===== config.mk =====
export PLATFORM = ihp-sg13g2
export DESIGN_NAME = seq_nonrestoring_divider
export DESIGN_NICKNAME = d
export VERILOG_FILES = /design/src/rtl/div_pkg.sv /design/src/rtl/nr_addsub.sv /design/src/rtl/seq_nonrestoring_divider.sv
export SDC_FILE = /design/constraint.sdc
export NUM_CORES = 1
export LEC_CHECK = 0
export ABC_AREA = 1
export BUFFER_PORTS_ARGS = -buffer_cell sg13g2_buf_2
export CAP_MARGIN = 20
export CORE_ASPECT_RATIO = 1.2
export CORE_MARGIN = 20
export CORE_UTILIZATION = 45
export DETAILED_ROUTE_END_ITERATION = 10
export PLACE_DENSITY = 0.75
export SLEW_MARGIN = 5
export SYNTH_ARGS = -nofsm -noshare
export SYNTH_HDL_FRONTEND = slang
export SYNTH_SLANG_ARGS = --single-unit

===== constraint.sdc =====
create_clock -name clk -period 2.9 [get_ports clk]
set_input_delay 0.145 -clock clk [delete_from_list [all_inputs] [get_ports clk]]
set_output_delay 0.145 -clock clk [all_outputs]
set_load 0.01 [all_outputs]

===== src/rtl/div_pkg.sv =====
// Shared definitions for the sequential non-restoring divider.
//   state_t : controller states (IDLE, ITER, CORRECT, FINISH)
//   clog2   : ceiling log2, used to size the iteration counter
package div_pkg;

  typedef enum logic [1:0] {
    IDLE    = 2'd0,
    ITER    = 2'd1,
    CORRECT = 2'd2,
    FINISH  = 2'd3
  } state_t;

  // Smallest r with 2**r >= value (value >= 2 in all uses here).
  function automatic int clog2(input int value);
    int r;
    r = 0;
    for (int i = 0; i < 32; i++) begin
      if ((64'd1 << i) < 64'(value)) r = i + 1;
    end
    return r;
  endfunction

endpackage


===== src/rtl/nr_addsub.sv =====
// Controlled add/subtract row: sum = sub ? a - b : a + b.
// Ports:
//   a, b : WIDTH-bit signed operands
//   sub  : 1 selects subtraction (b inverted, carry-in 1)
//   sum  : WIDTH-bit result, carry out of the MSB discarded
// This is the shared row that replaces the chain of CAS cells; the divider
// reuses it for every iteration and for the remainder-correction cycle.
module nr_addsub #(
  parameter int WIDTH = 9
) (
  input  logic signed [WIDTH-1:0] a,
  input  logic signed [WIDTH-1:0] b,
  input  logic                    sub,
  output logic signed [WIDTH-1:0] sum
);

  logic signed [WIDTH-1:0] b_x;
  logic signed [WIDTH-1:0] cin;

  assign b_x = b ^ {WIDTH{sub}};
  assign cin = $signed({{(WIDTH-1){1'b0}}, sub});
  assign sum = a + b_x + cin;

endmodule


===== src/rtl/seq_nonrestoring_divider.sv =====
// Iterative unsigned divider, non-restoring algorithm, one quotient bit per
// clock followed by one remainder-correction clock.
// Ports:
//   clk, rst     : clock, synchronous active-high reset
//   start        : request, accepted only while busy=0
//   dividend     : WIDTH-bit unsigned dividend (captured on acceptance)
//   divisor      : WIDTH-bit unsigned divisor (captured on acceptance)
//   busy         : high from the accepting edge until the edge raising done
//   done         : one-cycle pulse, results valid from this cycle
//   quotient     : WIDTH-bit quotient, all ones on divide-by-zero
//   remainder    : WIDTH-bit remainder, the dividend on divide-by-zero
//   div_by_zero  : set with done when the captured divisor was zero
module seq_nonrestoring_divider
  import div_pkg::*;
#(
  parameter int WIDTH = 8
) (
  input  logic             clk,
  input  logic             rst,
  input  logic             start,
  input  logic [WIDTH-1:0] dividend,
  input  logic [WIDTH-1:0] divisor,
  output logic             busy,
  output logic             done,
  output logic [WIDTH-1:0] quotient,
  output logic [WIDTH-1:0] remainder,
  output logic             div_by_zero
);

  localparam int AW    = WIDTH + 1;
  localparam int CNT_W = clog2(WIDTH + 1);

  state_t state, state_nxt;

  logic [CNT_W-1:0]     cnt;
  logic                 dz_pend;

  // Datapath registers: partial remainder, quotient/dividend shifter, divisor.
  logic signed [AW-1:0] a_reg;
  logic [WIDTH-1:0]     q_reg;
  logic signed [AW-1:0] m_reg;

  logic signed [AW-1:0] shift_a;
  logic signed [AW-1:0] as_a;
  logic signed [AW-1:0] as_sum;
  logic                 as_sub;
  logic                 div_zero_in;

  assign div_zero_in = (divisor == '0);

  // Left shift of {A,Q}: the dividend MSB moves into A.
  assign shift_a = $signed({a_reg[AW-2:0], q_reg[WIDTH-1]});

  // In ITER the row subtracts when the old A is non-negative and adds when
  // negative; in CORRECT it always adds M back onto A.
  always_comb begin
    as_a   = shift_a;
    as_sub = ~a_reg[AW-1];
    if (state == CORRECT) begin
      as_a   = a_reg;
      as_sub = 1'b0;
    end
  end

  nr_addsub #(
    .WIDTH (AW)
  ) u_addsub (
    .a   (as_a),
    .b   (m_reg),
    .sub (as_sub),
    .sum (as_sum)
  );

  always_ff @(posedge clk) begin
    if (rst) state <= IDLE;
    else     state <= state_nxt;
  end

  always_comb begin
    state_nxt = state;
    case (state)
      IDLE: begin
        if (start) state_nxt = div_zero_in ? FINISH : ITER;
      end
      ITER: begin
        if (cnt == CNT_W'(1)) state_nxt = CORRECT;
      end
      CORRECT: state_nxt = FINISH;
      FINISH:  state_nxt = IDLE;
      default: state_nxt = IDLE;
    endcase
  end

  // Control and result registers.
  always_ff @(posedge clk) begin
    if (rst) begin
      busy        <= 1'b0;
      done        <= 1'b0;
      quotient    <= '0;
      remainder   <= '0;
      div_by_zero <= 1'b0;
      cnt         <= '0;
      dz_pend     <= 1'b0;
    end else begin
      done <= 1'b0;
      case (state)
        IDLE: begin
          if (start) begin
            busy        <= 1'b1;
            div_by_zero <= 1'b0;
            dz_pend     <= div_zero_in;
            cnt         <= CNT_W'(WIDTH);
          end
        end
        ITER: begin
          cnt <= cnt - CNT_W'(1);
        end
        CORRECT: begin
          quotient  <= q_reg;
          remainder <= a_reg[AW-1] ? as_sum[WIDTH-1:0] : a_reg[WIDTH-1:0];
        end
        FINISH: begin
          done <= 1'b1;
          busy <= 1'b0;
          // Divide-by-zero skips ITER, so q_reg still holds the dividend.
          if (dz_pend) begin
            div_by_zero <= 1'b1;
            quotient    <= '1;
            remainder   <= q_reg;
          end
        end
        default: ;
      endcase
    end
  end

  // Datapath registers carry no reset; they are always loaded on acceptance.
  always_ff @(posedge clk) begin
    case (state)
      IDLE: begin
        if (start) begin
          a_reg <= '0;
          q_reg <= dividend;
          m_reg <= $signed({1'b0, divisor});
        end
      end
      ITER: begin
        a_reg <= as_sum;
        q_reg <= {q_reg[WIDTH-2:0], ~as_sum[AW-1]};
      end
      default: ;
    endcase
  end

endmodule

===== ihp-sg13g2_excerpts/config.mk =====
# Excerpt of ihp-sg13g2/config.mk
# A value set with ?= is a default, which the design's own settings replace.
export DONT_USE_CELLS += \
sg13g2_lgcp_1 \
sg13g2_sighold \
sg13g2_slgcp_1 \
sg13g2_dfrbp_2
export IO_PLACER_V ?= Metal2
export IO_PLACER_H ?= Metal3
export MIN_ROUTING_LAYER    ?= Metal2
export MAX_ROUTING_LAYER    ?= Metal5

===== ihp-sg13g2_excerpts/tech.lef =====
# Excerpt of ihp-sg13g2/lef/sg13g2_tech.lef
LAYER Metal1
  TYPE ROUTING ;
  DIRECTION HORIZONTAL ;
  PITCH 0.42 ;
  WIDTH 0.16 ;
END Metal1
LAYER Metal2
  TYPE ROUTING ;
  DIRECTION VERTICAL ;
  PITCH 0.48 ;
  WIDTH 0.20 ;
END Metal2
LAYER Metal3
  TYPE ROUTING ;
  DIRECTION HORIZONTAL ;
  PITCH 0.42 ;
  WIDTH 0.20 ;
END Metal3
LAYER Metal4
  TYPE ROUTING ;
  DIRECTION VERTICAL ;
  PITCH 0.48 ;
  WIDTH 0.20 ;
END Metal4
LAYER Metal5
  TYPE ROUTING ;
  DIRECTION HORIZONTAL ;
  PITCH 0.42 ;
  WIDTH 0.20 ;
END Metal5
# Excerpt of ihp-sg13g2/lef/sg13g2_stdcell.lef
SITE CoreSite
  CLASS CORE ;
  SIZE 0.48 BY 3.78 ;
END CoreSite

===== ihp-sg13g2_excerpts/setRC.tcl =====
# Excerpt of ihp-sg13g2/setRC.tcl
# Resistance in kohm and capacitance in pF, per um of wire. Final timing uses extracted values instead.
set_layer_rc -layer Metal2 -resistance 2.53519E-03 -capacitance 1.69121E-04
set_layer_rc -layer Metal3 -resistance 1.54329E-03 -capacitance 1.82832E-04
set_layer_rc -layer Metal4 -resistance 6.31424E-04 -capacitance 1.66454E-04
set_layer_rc -layer Metal5 -resistance 6.84051E-04 -capacitance 8.57431E-05
set_wire_rc -signal -resistance 2.07259E-03 -capacitance 1.73072E-04
set_wire_rc -clock -resistance 2.48603E-03 -capacitance 1.44812E-04

===== ihp-sg13g2_excerpts/cells.lib =====
/* Parts of the Liberty data used for synthesis and timing (excerpt, values as in the source).
   Cells: for some kinds of gate, the type with the most instances after synthesis of run 1. It also
   covers part of the worst setup path after layout of run 1. Some of that path's arcs have their
   delay table, with only the index points near the path's slews and loads. Of an arc's conditions,
   only those that set its delay on the path are kept. Other cells, attributes and tables are
   omitted. */
/* ihp-sg13g2/lib/sg13g2_stdcell_typ_1p20V_25C.lib */
library (sg13g2_stdcell_typ_1p20V_25C) {
  delay_model : table_lookup;
  capacitive_load_unit (1,pf);
  leakage_power_unit : "1pW";
  time_unit : "1ns";
  voltage_unit : "1V";
  nom_temperature : 25;
  nom_voltage : 1.2;
  operating_conditions (sg13g2_stdcell_typ_1p20V_25C) {
    process : 1;
    temperature : 25;
    voltage : 1.2;
  }
  lu_table_template (TIMING_DELAY_7x7ds1) {
    variable_1 : input_net_transition;
    variable_2 : total_output_net_capacitance;
  }
  cell (sg13g2_a21oi_1) {
    area : 9.072;
    pin (Y) {
      direction : "output";
      function : "!((A1*A2)+B1)";
      timing () {
        related_pin : "B1";
        timing_sense : negative_unate;
        timing_type : combinational;
        when : "(A1 * !A2)";
        cell_rise (TIMING_DELAY_7x7ds1) {
          index_1 ("0.0186, 0.0966");
          index_2 ("0.001, 0.0234");
          values ( \
            "0.0442518, 0.177882", \
            "0.0714742, 0.213119" \
          );
        }
      }
    }
    pin (A1) {
      direction : "input";
      capacitance : 0.00301392;
      rise_capacitance : 0.00298592;
      fall_capacitance : 0.00304192;
    }
    pin (A2) {
      direction : "input";
      capacitance : 0.00304949;
      rise_capacitance : 0.00309582;
      fall_capacitance : 0.00300316;
    }
    pin (B1) {
      direction : "input";
      capacitance : 0.00287829;
      rise_capacitance : 0.0029488;
      fall_capacitance : 0.00280779;
    }
  }
  cell (sg13g2_buf_1) {
    area : 7.2576;
    pin (X) {
      direction : "output";
      function : "A";
      timing () {
        related_pin : "A";
        timing_sense : positive_unate;
        timing_type : combinational;
        cell_rise (TIMING_DELAY_7x7ds1) {
          index_1 ("0.0186, 0.0966, 0.174");
          index_2 ("0.001, 0.0234, 0.039");
          values ( \
            "0.0497009, 0.115315, 0.158891", \
            "0.0829743, 0.149228, 0.192875", \
            "0.103788, 0.170779, 0.214343" \
          );
        }
      }
    }
    pin (A) {
      direction : "input";
      capacitance : 0.00226339;
      rise_capacitance : 0.00229273;
      fall_capacitance : 0.00223405;
    }
  }
  cell (sg13g2_dfrbpq_1) {
    area : 48.9888;
    cell_leakage_power : 510.516;
    pin (Q) {
      direction : "output";
      function : "IQ";
    }
    pin (CLK) {
      direction : "input";
      capacitance : 0.00276968;
      rise_capacitance : 0.00296935;
      fall_capacitance : 0.00253673;
    }
    pin (D) {
      direction : "input";
      capacitance : 0.00141962;
      rise_capacitance : 0.00140953;
      fall_capacitance : 0.00142972;
    }
    pin (RESET_B) {
      direction : "input";
      capacitance : 0.00508666;
      rise_capacitance : 0.00509659;
      fall_capacitance : 0.00507838;
    }
    ff (IQ,IQN) {
      clear : "RESET_B'";
      clocked_on : "CLK";
      next_state : "D";
    }
  }
  cell (sg13g2_inv_4) {
    area : 10.8864;
    pin (Y) {
      direction : "output";
      function : "!(A)";
      timing () {
        related_pin : "A";
        timing_sense : negative_unate;
        timing_type : combinational;
        cell_fall (TIMING_DELAY_7x7ds1) {
          index_1 ("0.0186, 0.0966");
          index_2 ("0.001, 0.0936, 0.156");
          values ( \
            "0.0162646, 0.0721143, 0.106943", \
            "0.0319803, 0.117677, 0.155566" \
          );
        }
      }
    }
    pin (A) {
      direction : "input";
      capacitance : 0.0112211;
      rise_capacitance : 0.0114223;
      fall_capacitance : 0.0110198;
    }
  }
  cell (sg13g2_nand2_1) {
    area : 7.2576;
    cell_leakage_power : 81.2456;
    pin (Y) {
      direction : "output";
      function : "!(A*B)";
    }
    pin (A) {
      direction : "input";
      capacitance : 0.00288593;
      rise_capacitance : 0.00292764;
      fall_capacitance : 0.00284422;
    }
    pin (B) {
      direction : "input";
      capacitance : 0.00297812;
      rise_capacitance : 0.00309603;
      fall_capacitance : 0.0028602;
    }
  }
  cell (sg13g2_nand2_2) {
    area : 10.8864;
    pin (Y) {
      direction : "output";
      function : "!(A*B)";
      timing () {
        related_pin : "A";
        timing_sense : negative_unate;
        timing_type : combinational;
        cell_rise (TIMING_DELAY_7x7ds1) {
          index_1 ("0.0186, 0.0966, 0.174");
          index_2 ("0.001, 0.0468");
          values ( \
            "0.0204448, 0.0866931", \
            "0.0389719, 0.129352", \
            "0.0479238, 0.162963" \
          );
        }
      }
    }
    pin (A) {
      direction : "input";
      capacitance : 0.00559162;
      rise_capacitance : 0.00568422;
      fall_capacitance : 0.00549903;
    }
    pin (B) {
      direction : "input";
      capacitance : 0.00571313;
      rise_capacitance : 0.00595231;
      fall_capacitance : 0.00547395;
    }
  }
  cell (sg13g2_nor2_1) {
    area : 7.2576;
    pin (Y) {
      direction : "output";
      function : "!(A+B)";
      timing () {
        related_pin : "B";
        timing_sense : negative_unate;
        timing_type : combinational;
        cell_fall (TIMING_DELAY_7x7ds1) {
          index_1 ("0.0186, 0.0966, 0.174, 0.3294");
          index_2 ("0.001, 0.0234, 0.039");
          values ( \
            "0.0219387, 0.0737406, 0.108211", \
            "0.0431965, 0.119781, 0.157191", \
            "0.0545436, 0.154157, 0.198188", \
            "0.0688692, 0.205559, 0.262306" \
          );
        }
      }
    }
    pin (A) {
      direction : "input";
      capacitance : 0.00304068;
      rise_capacitance : 0.00301218;
      fall_capacitance : 0.00306918;
    }
    pin (B) {
      direction : "input";
      capacitance : 0.00291906;
      rise_capacitance : 0.00299277;
      fall_capacitance : 0.00284534;
    }
  }
  cell (sg13g2_o21ai_1) {
    area : 9.072;
    cell_leakage_power : 126.64;
    pin (Y) {
      direction : "output";
      function : "!((A1+A2)*B1)";
      timing () {
        related_pin : "A1";
        timing_sense : negative_unate;
        timing_type : combinational;
        cell_fall (TIMING_DELAY_7x7ds1) {
          index_1 ("0.0966, 0.174");
          index_2 ("0.001, 0.0234, 0.039");
          values ( \
            "0.0732122, 0.176555, 0.241735", \
            "0.089886, 0.206298, 0.274053" \
          );
        }
      }
    }
    pin (A1) {
      direction : "input";
      capacitance : 0.00337155;
      rise_capacitance : 0.00346418;
      fall_capacitance : 0.00327892;
    }
    pin (A2) {
      direction : "input";
      capacitance : 0.0033406;
      rise_capacitance : 0.00352754;
      fall_capacitance : 0.00315366;
    }
    pin (B1) {
      direction : "input";
      capacitance : 0.00320963;
      rise_capacitance : 0.00329962;
      fall_capacitance : 0.00311964;
    }
  }
}

### Cells and area after synthesis of run 1, for the excerpt's cell types

Cells by type
* o21ai_1: count 74, area 671.3 um2
* nand2_1: count 61, area 442.7 um2
* dfrbpq_1: count 51, area 2498.4 um2
* a21oi_1: count 33, area 299.4 um2
* nand2_2: count 18, area 196.0 um2
* nor2_1: count 11, area 79.8 um2
* buf_1: count 9, area 65.3 um2
* inv_4: count 1, area 10.9 um2
* types not in the excerpt (12): count 95, area 827.4 um2
* total: count 353, area 5091.2 um2

### Worst setup path after layout of run 1, arc by arc

Loads are pin plus wire capacitance. Wire resistance can move a delay away from a plain table lookup.

* path kind: register to register
* clock arrival at the launching flip-flop: 0.2349 ns

Arcs
* dfrbpq_1: arc CLK -> Q, transitions rise -> rise, wire delay to the input 0.0000 ns, input slew 0.0527 ns, fanout 3, load capacitance 0.0195 pF, arc delay 0.2266 ns, output arrival 0.4615 ns
* inv_4: arc A -> Y, transitions rise -> fall, wire delay to the input 0.0002 ns, input slew 0.0865 ns, fanout 4, load capacitance 0.0165 pF, arc delay 0.0436 ns, output arrival 0.5053 ns
* nand2_2: arc A -> Y, transitions fall -> rise, wire delay to the input 0.0001 ns, input slew 0.0290 ns, fanout 6, load capacitance 0.0263 pF, arc delay 0.0612 ns, output arrival 0.5667 ns
* buf_1: arc A -> X, transitions rise -> rise, wire delay to the input 0.0002 ns, input slew 0.0734 ns, fanout 8, load capacitance 0.0336 pF, arc delay 0.1675 ns, output arrival 0.7344 ns
* buf_1: arc A -> X, transitions rise -> rise, wire delay to the input 0.0003 ns, input slew 0.1427 ns, fanout 8, load capacitance 0.0311 pF, arc delay 0.1836 ns, output arrival 0.9182 ns
* nor2_1: arc B -> Y, transitions rise -> fall, wire delay to the input 0.0000 ns, input slew 0.1329 ns, fanout 1, load capacitance 0.0036 pF, arc delay 0.0587 ns, output arrival 0.9770 ns
* a21oi_1: arc B1 -> Y, transitions fall -> rise, wire delay to the input 0.0000 ns, input slew 0.0390 ns, fanout 2, load capacitance 0.0086 pF, arc delay 0.0973 ns, output arrival 1.0743 ns
* o21ai_1: arc A1 -> Y, transitions rise -> fall, wire delay to the input 0.0001 ns, input slew 0.0968 ns, fanout 2, load capacitance 0.0116 pF, arc delay 0.1223 ns, output arrival 1.1966 ns
* nand2_1: arc A -> Y, transitions fall -> rise, wire delay to the input 0.0002 ns, input slew 0.0894 ns, fanout 1, load capacitance 0.0065 pF, arc delay 0.0623 ns, output arrival 1.2591 ns
* nand2_2: arc A -> Y, transitions rise -> fall, wire delay to the input 0.0001 ns, input slew 0.0483 ns, fanout 2, load capacitance 0.0125 pF, arc delay 0.0629 ns, output arrival 1.3221 ns
* nand2_2: arc A -> Y, transitions fall -> rise, wire delay to the input 0.0001 ns, input slew 0.0520 ns, fanout 1, load capacitance 0.0062 pF, arc delay 0.0370 ns, output arrival 1.3592 ns
* nand2_2: arc A -> Y, transitions rise -> fall, wire delay to the input 0.0000 ns, input slew 0.0390 ns, fanout 2, load capacitance 0.0128 pF, arc delay 0.0605 ns, output arrival 1.4197 ns
* (+2 left out)
* nand2_2: arc A -> Y, transitions fall -> rise, wire delay to the input 0.0001 ns, input slew 0.0503 ns, fanout 1, load capacitance 0.0066 pF, arc delay 0.0373 ns, output arrival 1.5543 ns
* nand2_2: arc A -> Y, transitions rise -> fall, wire delay to the input 0.0001 ns, input slew 0.0400 ns, fanout 2, load capacitance 0.0137 pF, arc delay 0.0629 ns, output arrival 1.6173 ns
* nand2_2: arc A -> Y, transitions fall -> rise, wire delay to the input 0.0002 ns, input slew 0.0540 ns, fanout 1, load capacitance 0.0080 pF, arc delay 0.0407 ns, output arrival 1.6582 ns
* nand2_2: arc A -> Y, transitions rise -> fall, wire delay to the input 0.0001 ns, input slew 0.0436 ns, fanout 2, load capacitance 0.0124 pF, arc delay 0.0612 ns, output arrival 1.7195 ns
* nand2_2: arc A -> Y, transitions fall -> rise, wire delay to the input 0.0001 ns, input slew 0.0510 ns, fanout 1, load capacitance 0.0069 pF, arc delay 0.0379 ns, output arrival 1.7575 ns
* nand2_2: arc A -> Y, transitions rise -> fall, wire delay to the input 0.0001 ns, input slew 0.0423 ns, fanout 2, load capacitance 0.0122 pF, arc delay 0.0603 ns, output arrival 1.8178 ns
* nand2_2: arc A -> Y, transitions fall -> rise, wire delay to the input 0.0001 ns, input slew 0.0502 ns, fanout 2, load capacitance 0.0085 pF, arc delay 0.0405 ns, output arrival 1.8584 ns
* nand2_1: arc A -> Y, transitions rise -> fall, wire delay to the input 0.0000 ns, input slew 0.0434 ns, fanout 1, load capacitance 0.0041 pF, arc delay 0.0514 ns, output arrival 1.9098 ns
* nand2_1: arc A -> Y, transitions fall -> rise, wire delay to the input 0.0000 ns, input slew 0.0391 ns, fanout 1, load capacitance 0.0032 pF, arc delay 0.0352 ns, output arrival 1.9450 ns
* nand3_1: arc A -> Y, transitions rise -> fall, wire delay to the input 0.0000 ns, input slew 0.0293 ns, fanout 2, load capacitance 0.0091 pF, arc delay 0.0974 ns, output arrival 2.0425 ns
* nand3_1: arc A -> Y, transitions fall -> rise, wire delay to the input 0.0001 ns, input slew 0.1055 ns, fanout 1, load capacitance 0.0045 pF, arc delay 0.0640 ns, output arrival 2.1066 ns
* nand2_1: arc A -> Y, transitions rise -> fall, wire delay to the input 0.0000 ns, input slew 0.0483 ns, fanout 1, load capacitance 0.0022 pF, arc delay 0.0440 ns, output arrival 2.1506 ns

* data arrival time: 2.1506 ns
* required time: 3.0212 ns
* setup slack: 0.8706 ns

==> results of run 1 <==
==> cell families (layout without fill, tap and decap cells) <==
group,after synthesis,count (layout)
AND/OR/NAND/NOR,116,116
buffers and inverters,57,117
flip-flops,51,51
other,1,51
XOR/XNOR,21,21
AO/OA/AOI/OAI,107,107
==> placed cells by master (no fill, tap or decap), types with 9 or more instances in the layout <==
master and count:
dfrbpq_1 51, a21oi_1 33, buf_2 37, buf_1 21, buf_4 9, nor2_1 11
nand2_1 61, inv_1 48, xor2_1 12, nand2_2 18, xnor2_1 9, nand2b_1 11
nand3_1 9, tiehi 51, o21ai_1 74
==> area by class of cell <==
class	count	share of cell area [%]
flip-flops and latches	51	41.63
multi-input cells	244	37.24
repair buffers	58	8.132
tie cells	51	6.167
inverters	45	4.202
clock buffers	9	2.177
clock inverters	5	0.4534
==> metrics by stage <==
step	cells	cell area (um2)	hold slack, ps	setup slack [ps]
final	463	6002	82.70	870.6
after global placement	449	5844	281.0	1013
after CTS	463	6002	63.78	876.5
after floorplan	403	5454	267.1	1308
after detailed placement	449	5844	293.3	904.1
after global routing	463	6002	44.42	677.1
==> per-layer routing <==
layer,GRT usage (%),part of all wire (%),vias to the layer above
Metal5,0,0,-
Metal3,8.852,43,32
Metal4,0,1.6,0
Metal2,16.25,56,1073
Metal1,-,-,1348
==> power groups by stage <==
stage                     registers [mW]  logic (mW)  clock network [mW]
final                               1.24       0.858               0.275
after global routing                1.25       0.956               0.318
after CTS                           1.24       0.857               0.289
after global placement              1.25       0.832                   0
after detailed placement            1.26       0.853                   0
after floorplan                     1.24       0.673                   0
==> worst paths after layout <==
check / startpoint / endpoint / slack (ps) / cells past startpoint
worst max register to register: state[0] / q_reg[0] / 870 / 25
worst min-delay path: rst / cnt[3] / 80 / 2
worst min register to register: m_reg[2] / m_reg[2] / 300 / 2
worst max-delay path: state[0] / q_reg[0] / 870 / 25
==> flow_summary.json, run 1 <==
{
  "fmax_mhz": 492.8,
  "start_util_pct": 46.53,
  "fill_cells": 656,
  "clk_latency_ps": 230,
  "netlist_area_um2": 5091,
  "die_h_um": 156.5,
  "path_class": "flip-flop to flip-flop",
  "p_leak_nw": 327.3,
  "nets": 479,
  "ys_ff_latch": 51,
  "skew_ps": 6.130,
  "multiInputGateArea_um2": 2235,
  "grt_first_pass_wirelength_um": 14360,
  "globalRouteOverflowTotal": 0,
  "synth-compound-area-share_pct": 19.07,
  "grt_max_degree": 9,
  "viasPerCell": 5.298,
  "cpMostUsedCell": "nand2_2",
  "layout-drive-gt1-share_pct": 14.25,
  "ys_seq_area_share_pct": 49.07,
  "path_buf_inv": 3,
  "drtIter0Drc": 133,
  "synthFlopType": "dfrbpq_1",
  "grt_pass1_vias": 2456,
  "portBuffers": 37,
  "fin_util_pct": 54.86,
  "synth_xor_area_share_pct": 5.987,
  "path_max_fanout": 8,
  "muxShareOfSynthArea_pct": 0,
  "critPathTopFamily": "simple AND/OR/NAND/NOR gates",
  "dieArea_um2": 21460,
  "coreArea_um2": 10940,
  "io_pins": 38,
  "dp_hpwl_um": 7253,
  "synth_area_per_cell_um2": 14.42,
  "cts_buffers": 9,
  "clockPowerShare_pct": 11.6,
  "arrival_ps": 2150,
  "critPathCaptureType": "flip-flop",
  "p_seq_share_pct": 52.3,
  "first_pass_iters": 4,
  "ant_nets": 0,
  "metal4_wirelength_um": 147,
  "crit_path_top_delay_cell": "dfrbpq_1",
  "ir_worst_vdd_mv": 4.518,
  "synth_comb_area_leader": "compound AO/OA/AOI/OAI gates",
  "p_int_mw": 1.628,
  "cts_max_level": 3,
  "synth_top_area_share_pct": 49.07,
  "critPathMaxStageDelay_ps": 230,
  "taps": 0,
  "path_clk_slew_ps": 50,
  "rsz0062_at_grt": "false",
  "seqCellArea_um2": 2498,
  "postCtsHoldBufs": 0,
  "tightest_slew_ps": 216.0,
  "largest_register_ffs": 9,
  "hold_class": "primary input to flip-flop",
  "dr_wl_metal3_um": 3900,
  "area_delta_synth_final_pct": 17.89,
  "status": "complete, no violations",
  "synthDistinctLibCells": 20,
  "cts_root_buf": "buf_4",
  "vias": 2453,
  "drv_fanout": 0,
  "slew_violations": 0,
  "required_ps": 3020,
  "post-route-drc-count": 0,
  "syn_inst": 353,
  "power_density_nw_per_um2": 395.8,
  "swShare_pct": 31.48,
  "finalPower_mw": 2.376,
  "period_share_pct": 69.98,
  "switching_power_mw": 0.7480,
  "yosys.area_share.simple_pct": 18.85,
  "setup_tns_ps": 0,
  "wl_metal2_um": 5061,
  "wl_um": 9108,
  "cp-start-kind": "flip-flop",
  "setup-violations-final": 0,
  "cts_sinks": 51,
  "ys_warn_count": 1,
  "synth_common_cells": "74 x o21ai_1, 61 x nand2_1, 51 x dfrbpq_1",
  "routabilityCongestion": 0.5081,
  "cap_viol_max_count": 0,
  "cts_tree": "built",
  "post-cts-setup-buffer-count": 0,
  "rows": 30,
  "antenna_found_initial": 0,
  "yosys.area.top_type": "dfrbpq_1",
  "hold_violations": 0,
  "grt_usage_pct": 6.004,
  "n_antenna_cell": 0,
  "synth_area_leaders": "dfrbpq_1 49%, o21ai_1 13%, nand2_1 8.7%",
  "fin_crit_ps": 2029,
  "max_slew_margin_pct": 91.38,
  "chipWidth_um": 137.1,
  "yosysMostFrequentCell": "o21ai_1",
  "cts_resized": 0,
  "clockBufferDepth": 2,
  "combPwrFrac_pct": 36.1,
  "wl_per_cell_um": 19.67
}
Power figures use the tool's default switching activity.
==> run 2: changes to the inputs <==
==> constraint.sdc (replaced) <==
create_clock -name clk -period 2.1 [get_ports clk]
set_input_delay 0.105 -clock clk [delete_from_list [all_inputs] [get_ports clk]]
set_output_delay 0.105 -clock clk [all_outputs]
set_load 0.01 [all_outputs]
==> flow_summary.json, run 2 (synthesis gave the netlist of run 1 again) <==
{
  "tightest_slew_ps": 337.3,
  "r2r-start": "state[1]",
  "grt_first_pass_wirelength_um": 14480,
  "power_density_nw_per_um2": 542.8,
  "finalPower_mw": 3.278,
  "critPathCaptureType": "flip-flop",
  "io_pins": 38,
  "globalRouteOverflowTotal": 0,
  "critPathCapture": "q_reg[0]",
  "nets": 484,
  "largest_register_ffs": 9,
  "switching_power_mw": 1.025,
  "dp_slack_ps": 214.0,
  "drv_fanout": 0,
  "setup-violations-final": 0,
  "cp-start-kind": "flip-flop",
  "cts_root_buf": "buf_4",
  "cts_buffers": 9,
  "wl_per_cell_um": 18.62,
  "dieArea_um2": 21460,
  "rows": 30,
  "taps": 0,
  "final_common_cell": "o21ai_1",
  "ir_worst_vdd_mv": 10.38,
  "hold_class": "primary input to flip-flop",
  "path_max_fanout": 8,
  "chipWidth_um": 137.1,
  "r2r-end": "q_reg[0]",
  "post-route-drc-count": 0,
  "required_ps": 2230,
  "status": "complete, no violations",
  "combPwrFrac_pct": 36.3,
  "n_antenna_cell": 0,
  "dp_hpwl_um": 7004,
  "fmax_mhz": 531.9,
  "wl_um": 8716,
  "p_seq_share_pct": 52.3,
  "p_int_mw": 2.252,
  "dr_wl_metal3_um": 3850,
  "first_pass_iters": 4,
  "drtIter0Drc": 125,
  "routabilityCongestion": 0.5086,
  "die_h_um": 156.5,
  "hold_violations": 0,
  "setup_slack_ps": 220.0,
  "cts_sinks": 51,
  "period_share_pct": 89.52,
  "max_slew_margin_pct": 86.55,
  "clk_latency_ps": 240,
  "hp-start": "rst",
  "path_clk_slew_ps": 50,
  "fill_cells": 646,
  "start_util_pct": 46.53,
  "wl_metal2_um": 4723,
  "slew_violations": 0,
  "area_delta_synth_final_pct": 18.60,
  "swShare_pct": 31.29,
  "grt_usage_pct": 5.876,
  "skew_ps": 3.221,
  "coreArea_um2": 10940,
  "cts_tree": "built",
  "setup_tns_ps": 0,
  "layout-drive-gt1-share_pct": 14.10,
  "grt_max_degree": 9,
  "postCtsHoldBufs": 0,
  "rsz0062_at_grt": "false",
  "grt_pass1_vias": 2529,
  "cap_viol_max_count": 0,
  "antenna_found_initial": 0,
  "metal4_wirelength_um": 142,
  "viasPerCell": 5.184,
  "fin_crit_ps": 1880,
  "cts_max_level": 3,
  "reg2reg_depth": 21,
  "portBuffers": 37,
  "vias": 2426,
  "arrival_ps": 2010,
  "final_cell_mix": "74 x o21ai_1, 61 x nand2_1, 51 x dfrbpq_1, 51 x tiehi, 48 x inv_1",
  "r2r_setup_slack_ps": 220,
  "fin_util_pct": 55.19,
  "clockBufferDepth": 2,
  "ant_nets": 0,
  "startpoint": "state[1]",
  "path_class": "flip-flop to flip-flop",
  "clockPowerShare_pct": 11.4,
  "p_leak_nw": 327.8
}
[run 2: cell count changes in the layout (fill, tap and decap cells not counted)]
cell	before	now
buf_1	21	26
[run 2: through the flow]
| step | area, um2 | instances | hold WS (ps) |
|---|---|---|---|
| after floorplan | 5454 | 403 | 227.1 |
| after global placement | 5859 | 451 | 280.1 |
| after detailed placement | 5859 | 451 | 276.7 |
| after CTS | 6017 | 465 | 30.78 |
| after global routing | 6038 | 468 | 16.58 |
| final | 6038 | 468 | 42.43 |
[run 2: area by class of cell]
cell class	count	area [um2]	area share (%)
Sequential cell	51	2498	41.38
Multi-Input combinational cell	244	2235	37.02
Timing Repair Buffer	63	524.4	8.684
Tie cell	51	370.1	6.130
Inverter	45	252.2	4.177
Clock buffer	9	130.6	2.163
Clock inverter	5	27.22	0.4507
[run 2: how the worst min path moves through the flow]
stage | to | slack (ps) | depth (start not counted)
3_5_place_dp | div_by_zero | 280 | 2
4_1_cts | cnt[3] | 30 | 2
6_report | cnt[3] | 40 | 2
5_1_grt | cnt[2] | 20 | 2
2_1_floorplan | m_reg[2] | 230 | 2
3_3_place_gp | div_by_zero | 280 | 2
[run 2: worst max-delay path, cell delays in order, from the launching register on]
cell and delay [ps]:
dfrbpq_1 240, nand2_2 120, buf_1 110, buf_1 140, buf_1 120, o21ai_1 90, inv_1 70, xnor2_1 140
nand2_2 60, nand2_2 60, nand2_2 40, nand2_2 60, nand2_2 40, nand2_2 60, nand2_2 40, nand2_2 60
nand2_2 40, nand2_1 50, nand2_1 40, nand3_1 100, nand3_1 60, nand2_1 40
[run 2: timing repair]
item	CTS	global route
setup endpoints to repair	0	1
resized for setup	0	0
setup buffers	0	3
[run 2: metal layers]
| layer | share of wire (%) | up-vias | GRT usage, % |
|---|---|---|---|
| Metal4 | 1.6 | 0 | 0 |
| Metal3 | 44 | 26 | 9.110 |
| Metal5 | 0 | - | 0 |
| Metal1 | - | 1365 | - |
| Metal2 | 54 | 1035 | 15.28 |
[run 2: power by group through the flow]
stage	sequential (mW)	clock, mW	combinational, mW
final	1.71	0.374	1.19
after global routing	1.73	0.426	1.33
after CTS	1.72	0.395	1.19
after detailed placement	1.73	0	1.18
after global placement	1.73	0	1.14
after floorplan	1.71	0	0.929
==> run 3: changes to the inputs <==
--- a/config.mk
+++ b/config.mk
@@ -8,7 +8,7 @@
 export ABC_AREA = 1
 export BUFFER_PORTS_ARGS = -buffer_cell sg13g2_buf_2
 export CAP_MARGIN = 20
-export CORE_ASPECT_RATIO = 1.2
+export CORE_ASPECT_RATIO = 0.8
 export CORE_MARGIN = 20
 export CORE_UTILIZATION = 45
 export DETAILED_ROUTE_END_ITERATION = 10
==> flow_summary.json, run 3 (synthesis gave the netlist of run 1 again) <==
{
  "skew_ps": 4.518,
  "antenna_found_initial": 0,
  "fill_cells": 613,
  "arrival_ps": 2040,
  "dp_hpwl_um": 7370,
  "ant_nets": 0,
  "metal4_wirelength_um": 180,
  "routabilityCongestion": 0.4954,
  "nets": 483,
  "portBuffers": 37,
  "cts_root_buf": "buf_4",
  "cts_tree": "built",
  "io_pins": 38,
  "area_delta_synth_final_pct": 18.50,
  "drv_fanout": 0,
  "path_class": "flip-flop to flip-flop",
  "period_share_pct": 91.23,
  "drtIter0Drc": 106,
  "globalRouteOverflowTotal": 0,
  "critPathCapture": "q_reg[0]",
  "startpoint": "state[1]",
  "start_util_pct": 47.33,
  "wl_per_cell_um": 19.91,
  "critPathCaptureType": "flip-flop",
  "status": "complete, no violations",
  "r2r-start": "state[1]",
  "fmax_mhz": 522.0,
  "clockBufferDepth": 2,
  "path_max_fanout": 6,
  "dr_wl_metal3_um": 4015,
  "layout-drive-gt1-share_pct": 14.35,
  "n_antenna_cell": 0,
  "final_common_cell": "o21ai_1",
  "cts_sinks": 51,
  "final_cells": 467,
  "wl_um": 9296,
  "path_clk_slew_ps": 50,
  "cts_max_level": 3,
  "clk_latency_ps": 240,
  "dieArea_um2": 21480,
  "grt_max_degree": 9,
  "ir_worst_vdd_mv": 11.74,
  "grt_pass1_vias": 2565,
  "hold_violations": 0,
  "r2r-end": "q_reg[0]",
  "seqCellArea_um2": 2498,
  "vias": 2499,
  "wl_metal2_um": 5097,
  "max_slew_margin_pct": 87.59,
  "multiInputGateArea_um2": 2235,
  "chipWidth_um": 158.9,
  "cts_buffers": 9,
  "hold_class": "primary input to flip-flop",
  "slew_violations": 0,
  "tightest_slew_ps": 311.3,
  "required_ps": 2230,
  "setup-violations-final": 0,
  "reg2reg_depth": 24,
  "die_h_um": 135.1,
  "viasPerCell": 5.351,
  "grt_usage_pct": 6.041,
  "taps": 0,
  "power_density_nw_per_um2": 547.4,
  "post-route-drc-count": 0,
  "setup_tns_ps": 0,
  "final_cell_mix": "74 x o21ai_1, 61 x nand2_1, 51 x dfrbpq_1, 51 x tiehi, 48 x inv_1",
  "p_leak_nw": 320.3,
  "cap_viol_max_count": 0,
  "r2r_setup_slack_ps": 180,
  "rsz0062_at_grt": "false",
  "coreArea_um2": 10760,
  "largest_register_ffs": 9,
  "cts_resized": 0,
  "grt_first_pass_wirelength_um": 14870,
  "first_pass_iters": 4,
  "fin_crit_ps": 1916,
  "finalPower_mw": 3.302,
  "rows": 24,
  "hold_ws_ps": 46.64,
  "place_inst": 451,
  "cp-start-kind": "flip-flop"
}
-- run 3: changes by cell type in the layout (fill, tap and decap cells not counted) --
cell / delta
buf_1: -2
buf_2: +1
-- run 3: worst min path at each step --
stage | start | to | slack [ps] | cells past startpoint
finish | rst | cnt[2] | 50 | 2
CTS | rst | cnt[2] | 30 | 2
detailed placement | div_by_zero | div_by_zero | 280 | 2
global route | rst | busy | 20 | 2
global placement | div_by_zero | div_by_zero | 280 | 2
floorplan | divisor[2] | m_reg[2] | 230 | 2
-- run 3: repair_timing --
action,4_1_cts,5_1_grt
hold buffers,0,0
setup buffers,0,2
setup endpoints to repair,0,1
-- run 3: area by class of cell --
type                    count  share of cell area, %
multi-input cells         244                  37.05
tie cells                  51                  6.135
clock inverters             5                 0.4511
flip-flops and latches     51                  41.41
inverters                  45                  4.180
repair buffers             62                  8.601
clock buffers               9                  2.165
-- run 3: critical path, stage by stage (launching register included) --
cell and delay [ps]:
dfrbpq_1 250, nand2_2 110, buf_1 140, o21ai_1 160
inv_1 80, nand2_1 50, nand2_2 60, nand2_1 60
nand2_2 60, nand2_2 40, nand2_2 60, nand2_2 40
nand2_2 60, nand2_2 40, nand2_2 60, nand2_2 40
nand2_2 60, nand2_2 40, nand2_2 60, nand2_2 40
nand2_1 50, nand2_1 40, nand3_1 120, nand3_1 70
nand2_1 50
-- run 3: per-layer routing --
metal   vias up  share of wire, %  track usage [%]
Metal5        -             0.032                0
Metal4        2               1.9          0.02206
Metal3       46                43            9.690
Metal2     1093                55            15.24
Metal1     1358                 -                -
-- run 3: through the flow --
step	area (um2)	util, %	setup WS (ps)
5_1_grt	6033	56.09	22.08
3_5_place_dp	5861	54.49	210.8
3_3_place_gp	5861	54.49	324.0
4_1_cts	6018	55.95	156.7
6_report	6033	56.09	184.2
2_1_floorplan	5454	-	507.6
-- run 3: power by group --
part | internal [mW] | switching [mW] | total [mW]
clock | 0.166 | 0.229 | 0.395
combinational | 0.472 | 0.720 | 1.19
sequential | 1.61 | 0.102 | 1.71
total | 2.25 | 1.05 | 3.30
